`config.mk`:
```
export PLATFORM = asap7
export DESIGN_NAME = fwd_hazard_unit_flat
export DESIGN_NICKNAME = d
export VERILOG_FILES = /design/src/rtl/fwd_hazard_unit_if.sv /design/src/rtl/fwd_hazard_unit.sv /design/src/flat_wrapper.sv
export SDC_FILE = /design/constraint.sdc
export NUM_CORES = 1
export LEC_CHECK = 0
export BUFFER_PORTS_ARGS = -buffer_cell BUFx2_ASAP7_75t_R
export CELL_PAD_IN_SITES_DETAIL_PLACEMENT = 0
export CELL_PAD_IN_SITES_GLOBAL_PLACEMENT = 1
export CORE_MARGIN = 3
export CORE_UTILIZATION = 32
export CORNER = WC
export DETAILED_ROUTE_END_ITERATION = 10
export PLACE_DENSITY = 0.85
export REMOVE_ABC_BUFFERS = 1
export SYNTH_ARGS = -nofsm -noshare
export SYNTH_HDL_FRONTEND = slang
export SYNTH_SLANG_ARGS = --single-unit
```
`constraint.sdc`:
```
# times in ps, capacitances in fF
create_clock -name clk -period 400 [get_ports clk]
set_input_delay 20 -clock clk [delete_from_list [all_inputs] [get_ports clk]]
set_output_delay 20 -clock clk [all_outputs]
set_load 5 [all_outputs]
```
`src/rtl/fwd_hazard_unit_if.sv`:
```
// Signal bundle between ID decode, the forwarding/hazard controller and the EX operand muxes.
// The controller takes the slave modport; the decode/EX side takes master.
interface fwd_hazard_unit_if #(
  parameter int REG_ADDR_W = 5,
  parameter int STAT_W     = 32
);
  logic                  id_valid;
  logic [REG_ADDR_W-1:0] id_rs1;
  logic [REG_ADDR_W-1:0] id_rs2;
  logic                  id_uses_rs1;
  logic                  id_uses_rs2;
  logic [REG_ADDR_W-1:0] id_rd;
  logic                  id_reg_write;
  logic                  id_mem_read;
  logic                  flush;

  logic                  stall;
  logic [1:0]            fwd_a_sel;
  logic [1:0]            fwd_b_sel;
  logic                  ex_valid;
  logic [STAT_W-1:0]     stat_stalls;
  logic [STAT_W-1:0]     stat_fwds;

  modport master (
    output id_valid, id_rs1, id_rs2, id_uses_rs1, id_uses_rs2,
           id_rd, id_reg_write, id_mem_read, flush,
    input  stall, fwd_a_sel, fwd_b_sel, ex_valid, stat_stalls, stat_fwds
  );

  modport slave (
    input  id_valid, id_rs1, id_rs2, id_uses_rs1, id_uses_rs2,
           id_rd, id_reg_write, id_mem_read, flush,
    output stall, fwd_a_sel, fwd_b_sel, ex_valid, stat_stalls, stat_fwds
  );
endinterface

```
`src/rtl/fwd_hazard_unit.sv`:
```
// Forwarding-select and load-use stall controller for the RV64 pipeline.
// Optional feature macro: FWD_STATS_EN (stall / forwarded-operand statistics counters).
module fwd_hazard_unit #(
  parameter int REG_ADDR_W = 5,
  parameter int STAT_W     = 32
) (
  input logic               clk,
  input logic               rst,
  fwd_hazard_unit_if.slave  pipe
);

  localparam logic [1:0] SEL_RF  = 2'b00;
  localparam logic [1:0] SEL_WB  = 2'b01;
  localparam logic [1:0] SEL_MEM = 2'b10;

  // WB producers are covered by the register file's write-then-read bypass,
  // so only the EX and MEM records take part in forwarding.
  logic                  ex_valid_q;
  logic [REG_ADDR_W-1:0] ex_rd_q;
  logic                  ex_reg_write_q;
  logic                  ex_mem_read_q;
  logic                  mem_valid_q;
  logic [REG_ADDR_W-1:0] mem_rd_q;
  logic                  mem_reg_write_q;

  logic [1:0] sel_a_q;
  logic [1:0] sel_b_q;
  logic [1:0] sel_a_d;
  logic [1:0] sel_b_d;
  logic       ex_hit_a;
  logic       ex_hit_b;
  logic       mem_hit_a;
  logic       mem_hit_b;
  logic       load_use;
  logic       bubble;

  function automatic logic hit(
    input logic                  valid,
    input logic                  reg_write,
    input logic [REG_ADDR_W-1:0] rd,
    input logic [REG_ADDR_W-1:0] rs,
    input logic                  uses
  );
    return valid && reg_write && (rd != '0) && (rd == rs) && uses;
  endfunction

  always_comb begin
    ex_hit_a  = pipe.id_valid & hit(ex_valid_q, ex_reg_write_q, ex_rd_q, pipe.id_rs1, pipe.id_uses_rs1);
    ex_hit_b  = pipe.id_valid & hit(ex_valid_q, ex_reg_write_q, ex_rd_q, pipe.id_rs2, pipe.id_uses_rs2);
    mem_hit_a = pipe.id_valid & hit(mem_valid_q, mem_reg_write_q, mem_rd_q, pipe.id_rs1, pipe.id_uses_rs1);
    mem_hit_b = pipe.id_valid & hit(mem_valid_q, mem_reg_write_q, mem_rd_q, pipe.id_rs2, pipe.id_uses_rs2);

    // A flush kills the consumer, so it can never also need a stall.
    load_use = ex_mem_read_q & (ex_hit_a | ex_hit_b) & ~pipe.flush & ~rst;
    bubble   = pipe.flush | load_use;

    sel_a_d = SEL_RF;
    sel_b_d = SEL_RF;
    if (!bubble) begin
      if (ex_hit_a)       sel_a_d = SEL_MEM;
      else if (mem_hit_a) sel_a_d = SEL_WB;
      if (ex_hit_b)       sel_b_d = SEL_MEM;
      else if (mem_hit_b) sel_b_d = SEL_WB;
    end
  end

  always_ff @(posedge clk) begin
    if (rst) begin
      ex_valid_q      <= 1'b0;
      ex_rd_q         <= '0;
      ex_reg_write_q  <= 1'b0;
      ex_mem_read_q   <= 1'b0;
      mem_valid_q     <= 1'b0;
      mem_rd_q        <= '0;
      mem_reg_write_q <= 1'b0;
      sel_a_q         <= SEL_RF;
      sel_b_q         <= SEL_RF;
    end else begin
      mem_valid_q     <= ex_valid_q;
      mem_rd_q        <= ex_rd_q;
      mem_reg_write_q <= ex_reg_write_q;
      if (bubble) begin
        ex_valid_q     <= 1'b0;
        ex_rd_q        <= '0;
        ex_reg_write_q <= 1'b0;
        ex_mem_read_q  <= 1'b0;
      end else begin
        ex_valid_q     <= pipe.id_valid;
        ex_rd_q        <= pipe.id_rd;
        ex_reg_write_q <= pipe.id_reg_write;
        ex_mem_read_q  <= pipe.id_mem_read;
      end
      sel_a_q <= sel_a_d;
      sel_b_q <= sel_b_d;
    end
  end

  assign pipe.stall     = load_use;
  assign pipe.fwd_a_sel = sel_a_q;
  assign pipe.fwd_b_sel = sel_b_q;
  assign pipe.ex_valid  = ex_valid_q;

`ifdef FWD_STATS_EN
  logic [STAT_W-1:0] stalls_q;
  logic [STAT_W-1:0] fwds_q;
  logic [1:0]        fwd_inc;
  logic [STAT_W:0]   fwds_sum;

  always_comb begin
    fwd_inc  = {1'b0, |sel_a_d} + {1'b0, |sel_b_d};
    fwds_sum = {1'b0, fwds_q} + {{(STAT_W-1){1'b0}}, fwd_inc};
  end

  // Both counters saturate; the forward count can jump by two, hence the carry check.
  always_ff @(posedge clk) begin
    if (rst) begin
      stalls_q <= '0;
      fwds_q   <= '0;
    end else begin
      if (load_use && (stalls_q != '1)) stalls_q <= stalls_q + 1'b1;
      fwds_q <= fwds_sum[STAT_W] ? '1 : fwds_sum[STAT_W-1:0];
    end
  end

  assign pipe.stat_stalls = stalls_q;
  assign pipe.stat_fwds   = fwds_q;
`else
  assign pipe.stat_stalls = {STAT_W{1'b0}};
  assign pipe.stat_fwds   = {STAT_W{1'b0}};
`endif

endmodule

```
`src/flat_wrapper.sv`:
```
// flat-port wrapper written by rule: the top's interface ports become plain ports
module fwd_hazard_unit_flat 
#(
  parameter int REG_ADDR_W = 5,
  parameter int STAT_W     = 32
)
  (clk, rst, pipe_id_valid, pipe_id_rs1, pipe_id_rs2, pipe_id_uses_rs1, pipe_id_uses_rs2, pipe_id_rd, pipe_id_reg_write, pipe_id_mem_read, pipe_flush, pipe_stall, pipe_fwd_a_sel, pipe_fwd_b_sel, pipe_ex_valid, pipe_stat_stalls, pipe_stat_fwds);
  fwd_hazard_unit_if #(.REG_ADDR_W(REG_ADDR_W), .STAT_W(STAT_W)) pipe_i ();
  input logic clk;
  input logic rst;
  input wire logic [$bits(pipe_i.id_valid)-1:0] pipe_id_valid;
  input wire logic [$bits(pipe_i.id_rs1)-1:0] pipe_id_rs1;
  input wire logic [$bits(pipe_i.id_rs2)-1:0] pipe_id_rs2;
  input wire logic [$bits(pipe_i.id_uses_rs1)-1:0] pipe_id_uses_rs1;
  input wire logic [$bits(pipe_i.id_uses_rs2)-1:0] pipe_id_uses_rs2;
  input wire logic [$bits(pipe_i.id_rd)-1:0] pipe_id_rd;
  input wire logic [$bits(pipe_i.id_reg_write)-1:0] pipe_id_reg_write;
  input wire logic [$bits(pipe_i.id_mem_read)-1:0] pipe_id_mem_read;
  input wire logic [$bits(pipe_i.flush)-1:0] pipe_flush;
  output wire logic [$bits(pipe_i.stall)-1:0] pipe_stall;
  output wire logic [$bits(pipe_i.fwd_a_sel)-1:0] pipe_fwd_a_sel;
  output wire logic [$bits(pipe_i.fwd_b_sel)-1:0] pipe_fwd_b_sel;
  output wire logic [$bits(pipe_i.ex_valid)-1:0] pipe_ex_valid;
  output wire logic [$bits(pipe_i.stat_stalls)-1:0] pipe_stat_stalls;
  output wire logic [$bits(pipe_i.stat_fwds)-1:0] pipe_stat_fwds;
  assign pipe_i.id_valid = pipe_id_valid;
  assign pipe_i.id_rs1 = pipe_id_rs1;
  assign pipe_i.id_rs2 = pipe_id_rs2;
  assign pipe_i.id_uses_rs1 = pipe_id_uses_rs1;
  assign pipe_i.id_uses_rs2 = pipe_id_uses_rs2;
  assign pipe_i.id_rd = pipe_id_rd;
  assign pipe_i.id_reg_write = pipe_id_reg_write;
  assign pipe_i.id_mem_read = pipe_id_mem_read;
  assign pipe_i.flush = pipe_flush;
  assign pipe_stall = pipe_i.stall;
  assign pipe_fwd_a_sel = pipe_i.fwd_a_sel;
  assign pipe_fwd_b_sel = pipe_i.fwd_b_sel;
  assign pipe_ex_valid = pipe_i.ex_valid;
  assign pipe_stat_stalls = pipe_i.stat_stalls;
  assign pipe_stat_fwds = pipe_i.stat_fwds;
  fwd_hazard_unit #(.REG_ADDR_W(REG_ADDR_W), .STAT_W(STAT_W)) u_core (.clk(clk), .rst(rst), .pipe(pipe_i));
endmodule
```
==> summary.md <==
| Metric | Value |
|---|---|
| Final setup TNS | 0 ps |
| Xor and xnor area share after synthesis | 16.4% |
| Vias in the first global route | 1,212 |
| Nets | 221 |
| Post-synthesis adder-cell area fraction | 0% |
| Clock Sinks | 19 |
| Share of layout cells above drive strength 1 | 41.6% |
| Synth warn | 1 |
| Hold_ws | 8.00 ps |
| Worst hold path endpoint | u_core.mem_rd_q[3]$_SDFF_PP0_ |
| 1st-iter DRT viols | 46 |
| Startpoint types | register |
| Slew margin rel. | 71.1% |
| Router iterations before antenna repair | 3 |
| Die width | 13.8 um |
| Wire per inst | 2.08 um |
| CP Class | register to output pin |
| Hold Path Class | input port to register |
| R2R setup slack | 49 ps |
| Number of routed nets with antenna violations | 0 |
| DR vias | 1,160 |
| Synthesis-stage register bit count | 19 |
| RSZ-0062 raised after global routing | true |
| DPL Wire Length | 485 um |
| CTS root buffer | BUFx2 |
| CTS Buffer Depth | 2 |
| Worst Max-Slew Pin Slew | between 90 and 100 ps |
| First-pass GRT wire length | 722 um |
| CTS HTree Levels | 1 |
| Hold path start | rst |
| Worst path arrival time | ~380 ps |
| Final hold vios | 0 |
| Tcrit/Tclk final | 99.1% |
| Routed wl M4 | 129 um |
| Design area | 21.4 um2 |
| Largest family of logic cells by synthesized area | buffers and inverters |
| Reg-to-reg startpoint | u_core.ex_rd_q[4]$_SDFF_PP0_ |
| WHS Path Cells | 3 |
| Reg clk slew, reported paths | 47 ps |
| Layout Skew | around 5.6 ps |
| Io pins | 93 |
| Status | finished, final reports clean |
| Post-synthesis simple-gate area fraction | 15.3% |
| Register area share after synthesis | about 28% |
| Post-synth top area share | 28.3% |
| Rows | 28 |
| M3 routed WL | approximately 170 um |
| Initial Utilization | 33.3% |
| TritonCTS buffer count | 3 |
| Post-synth cell types | 22 |
| Critical-path maximum fanout | 4 |
| Placed cells | about 230 |
| WL final | 527 um |
| Synth-to-layout area growth | 9.15% |
| CP endpoint kind | output pin |
| GRT overflow | 0 |
| Core area | 58.8 um2 |
| GRT Total Usage | under 10% |
| Capturing point of the worst reg2reg path | u_core.ex_reg_write_q$_SDFF_PP0_ |
| PortBufs | 28 |
| DIE AREA | 191 um2 |
| Drt drc | 0 |
| Post-synthesis compound-gate area fraction | 6.70% |
| Synth top area cells | DFFHQNx1, BUFx2, XOR2x2 |
| Finished Layout Cells | ~250 |
| Vias per inst | roughly 4.6 |
| Cell Area, Synth | around 20 um2 |
| Cells after Synth | 162 |
| DRT M2 WL | ~150 um |
| Placed Area | 19.8 um2 |
| Peak VDD IR | 1080 uV |
| Setup crit start | u_core.ex_rd_q[0]$_SDFF_PP0_ |
| CP required | 380 ps |
| Final worst path period need | 396 ps |
| Fmax | 2520 MHz |
| Setup-failing EPs final | 0 |
| Pleak | 201 nW |
| CTS tree | built |
| Max Slew Vio Count | 0 |
| Die Ht | 13.8 um |
| Max Cap Viol | 0 |
| Skew-Pair Late Insertion Delay | around 66 ps |
| Largest net degree at the start of global routing | 11 |
| Post-synthesis average cell area | 0.121 um2 |
| RePlAce Congestion | about 0.53 |
| Cell taking the most area after synthesis | DFFHQNx1 |
| N_diodes | 0 |
| Power Dens Cells | approximately 4700 mW/mm2 |
| Worst Reg-to-Reg Cells | 5 |
-- worst max-delay path by stage --
stage / to / cells past startpoint
after floorplan: pipe_stall / 4
after global placement: pipe_stall / 4
after detailed placement: pipe_stall / 4
after CTS: pipe_stall / 5
after global routing: pipe_stall / 5
final: pipe_stall / 5
-- metrics by stage --
step / utilization (%) / setup slack [ps] / total power [mW]
2_1_floorplan: - / 78.8 / 0.0731
3_3_place_gp: 33.7 / 48.5 / 0.0782
3_5_place_dp: 33.7 / 47.4 / 0.0783
4_1_cts: 36.1 / 0.600 / 0.0988
5_1_grt: 36.4 / -10.5 / 0.103
6_report: 36.4 / 3.56 / 0.0997
-- power by group --
| group | switching [mW] | total [mW] | internal, mW |
|---|---|---|---|
| registers | 0.00121 | 0.0464 | 0.0451 |
| clock network | 0.0125 | 0.0204 | 0.00793 |
| logic | 0.0226 | 0.0329 | 0.0102 |
| total | 0.0363 | 0.0997 | 0.0632 |
-- cell families after synthesis --
group,after synthesis
buffers and inverters,82
AND/OR/NAND/NOR,29
XOR/XNOR,20
flip-flops,19
AO/OA/AOI/OAI,11
other,1
-- cell type report --
class / count / area [um2]
fillers: 319 / 37.4
multi-input cells: 60 / 7.64
flip-flops and latches: 19 / 5.54
repair buffers: 44 / 3.22
tie cells: 64 / 2.80
well taps: 56 / 1.63
clock buffers: 4 / 0.292
inverters: 6 / 0.262
-- cells in the mapped netlist --
library cell   n
TIELOx1        1
XOR2x2        19
AND5x1         4
BUFx3          2
BUFx6f         9
NOR3x1         1
AND4x1         2
XOR2x1         1
OA211x2       10
OR4x1          1
OR2x2          1
NAND2x1        1
AND4x2         2
BUFx2         65
OR3x1          1
INVx1          6
AND3x2         1
AND3x1         1
NOR2x1        12
AOI22x1        1
DFFHQNx1      19
NAND3x1        2
-- cells in the final DEF (no fill, tap or decap) --
cell type  Yosys  routed
BUFx3          2       1
OR3x2          0       1
BUFx2         65      47
XOR2x1         1       1
INVx1          6       6
OR4x1          1       1
AND3x1         1       1
AND4x2         2       2
AND4x1         2       2
NAND2x1        1       1
OR2x2          1       1
AND5x1         4       4
NOR3x1         1       1
AND3x4         0       1
TIELOx1        1      64
XOR2x2        19      19
AOI22x1        1       1
DFFHQNx1      19      19
OA211x2       10      10
NOR2x1        12      12
NAND3x1        2       2
-- worst max-delay path: stages, from the launching register on --
cell	delay (ps)
DFFHQNx1	110
XOR2x2	63
AND4x2	52
AOI22x1	24
NOR3x1	21
BUFx3	39
-- sequential cells by signal, indices dropped and copies added (netlist names) --
name	cells
u_core.ex_rd_q	5
u_core.pipe.ex_valid	1
u_core.ex_mem_read_q	1
u_core.ex_reg_write_q	1
u_core.mem_valid_q	1
u_core.mem_reg_write_q	1
u_core.mem_rd_q	5
u_core.pipe.fwd_b_sel	2
u_core.pipe.fwd_a_sel	2
-- timing repair --
action	in CTS	in global routing
hold buffers	8	0
setup buffers	7	1
endpoints found under the setup margin	1	1
endpoints found under the hold margin	14	0
gates resized for setup	2	1
cloned	0	0
pin swaps	7	6
-- layer usage --
layer / share of wire (%) / GRT usage, %
M4: 24 / 3.80
M6: 0 / 0
M5: 14 / 2.76
M7: 0 / 0
M3: 32 / 4.84
M2: 28 / 4.93
Power figures use the tool's default switching activity.
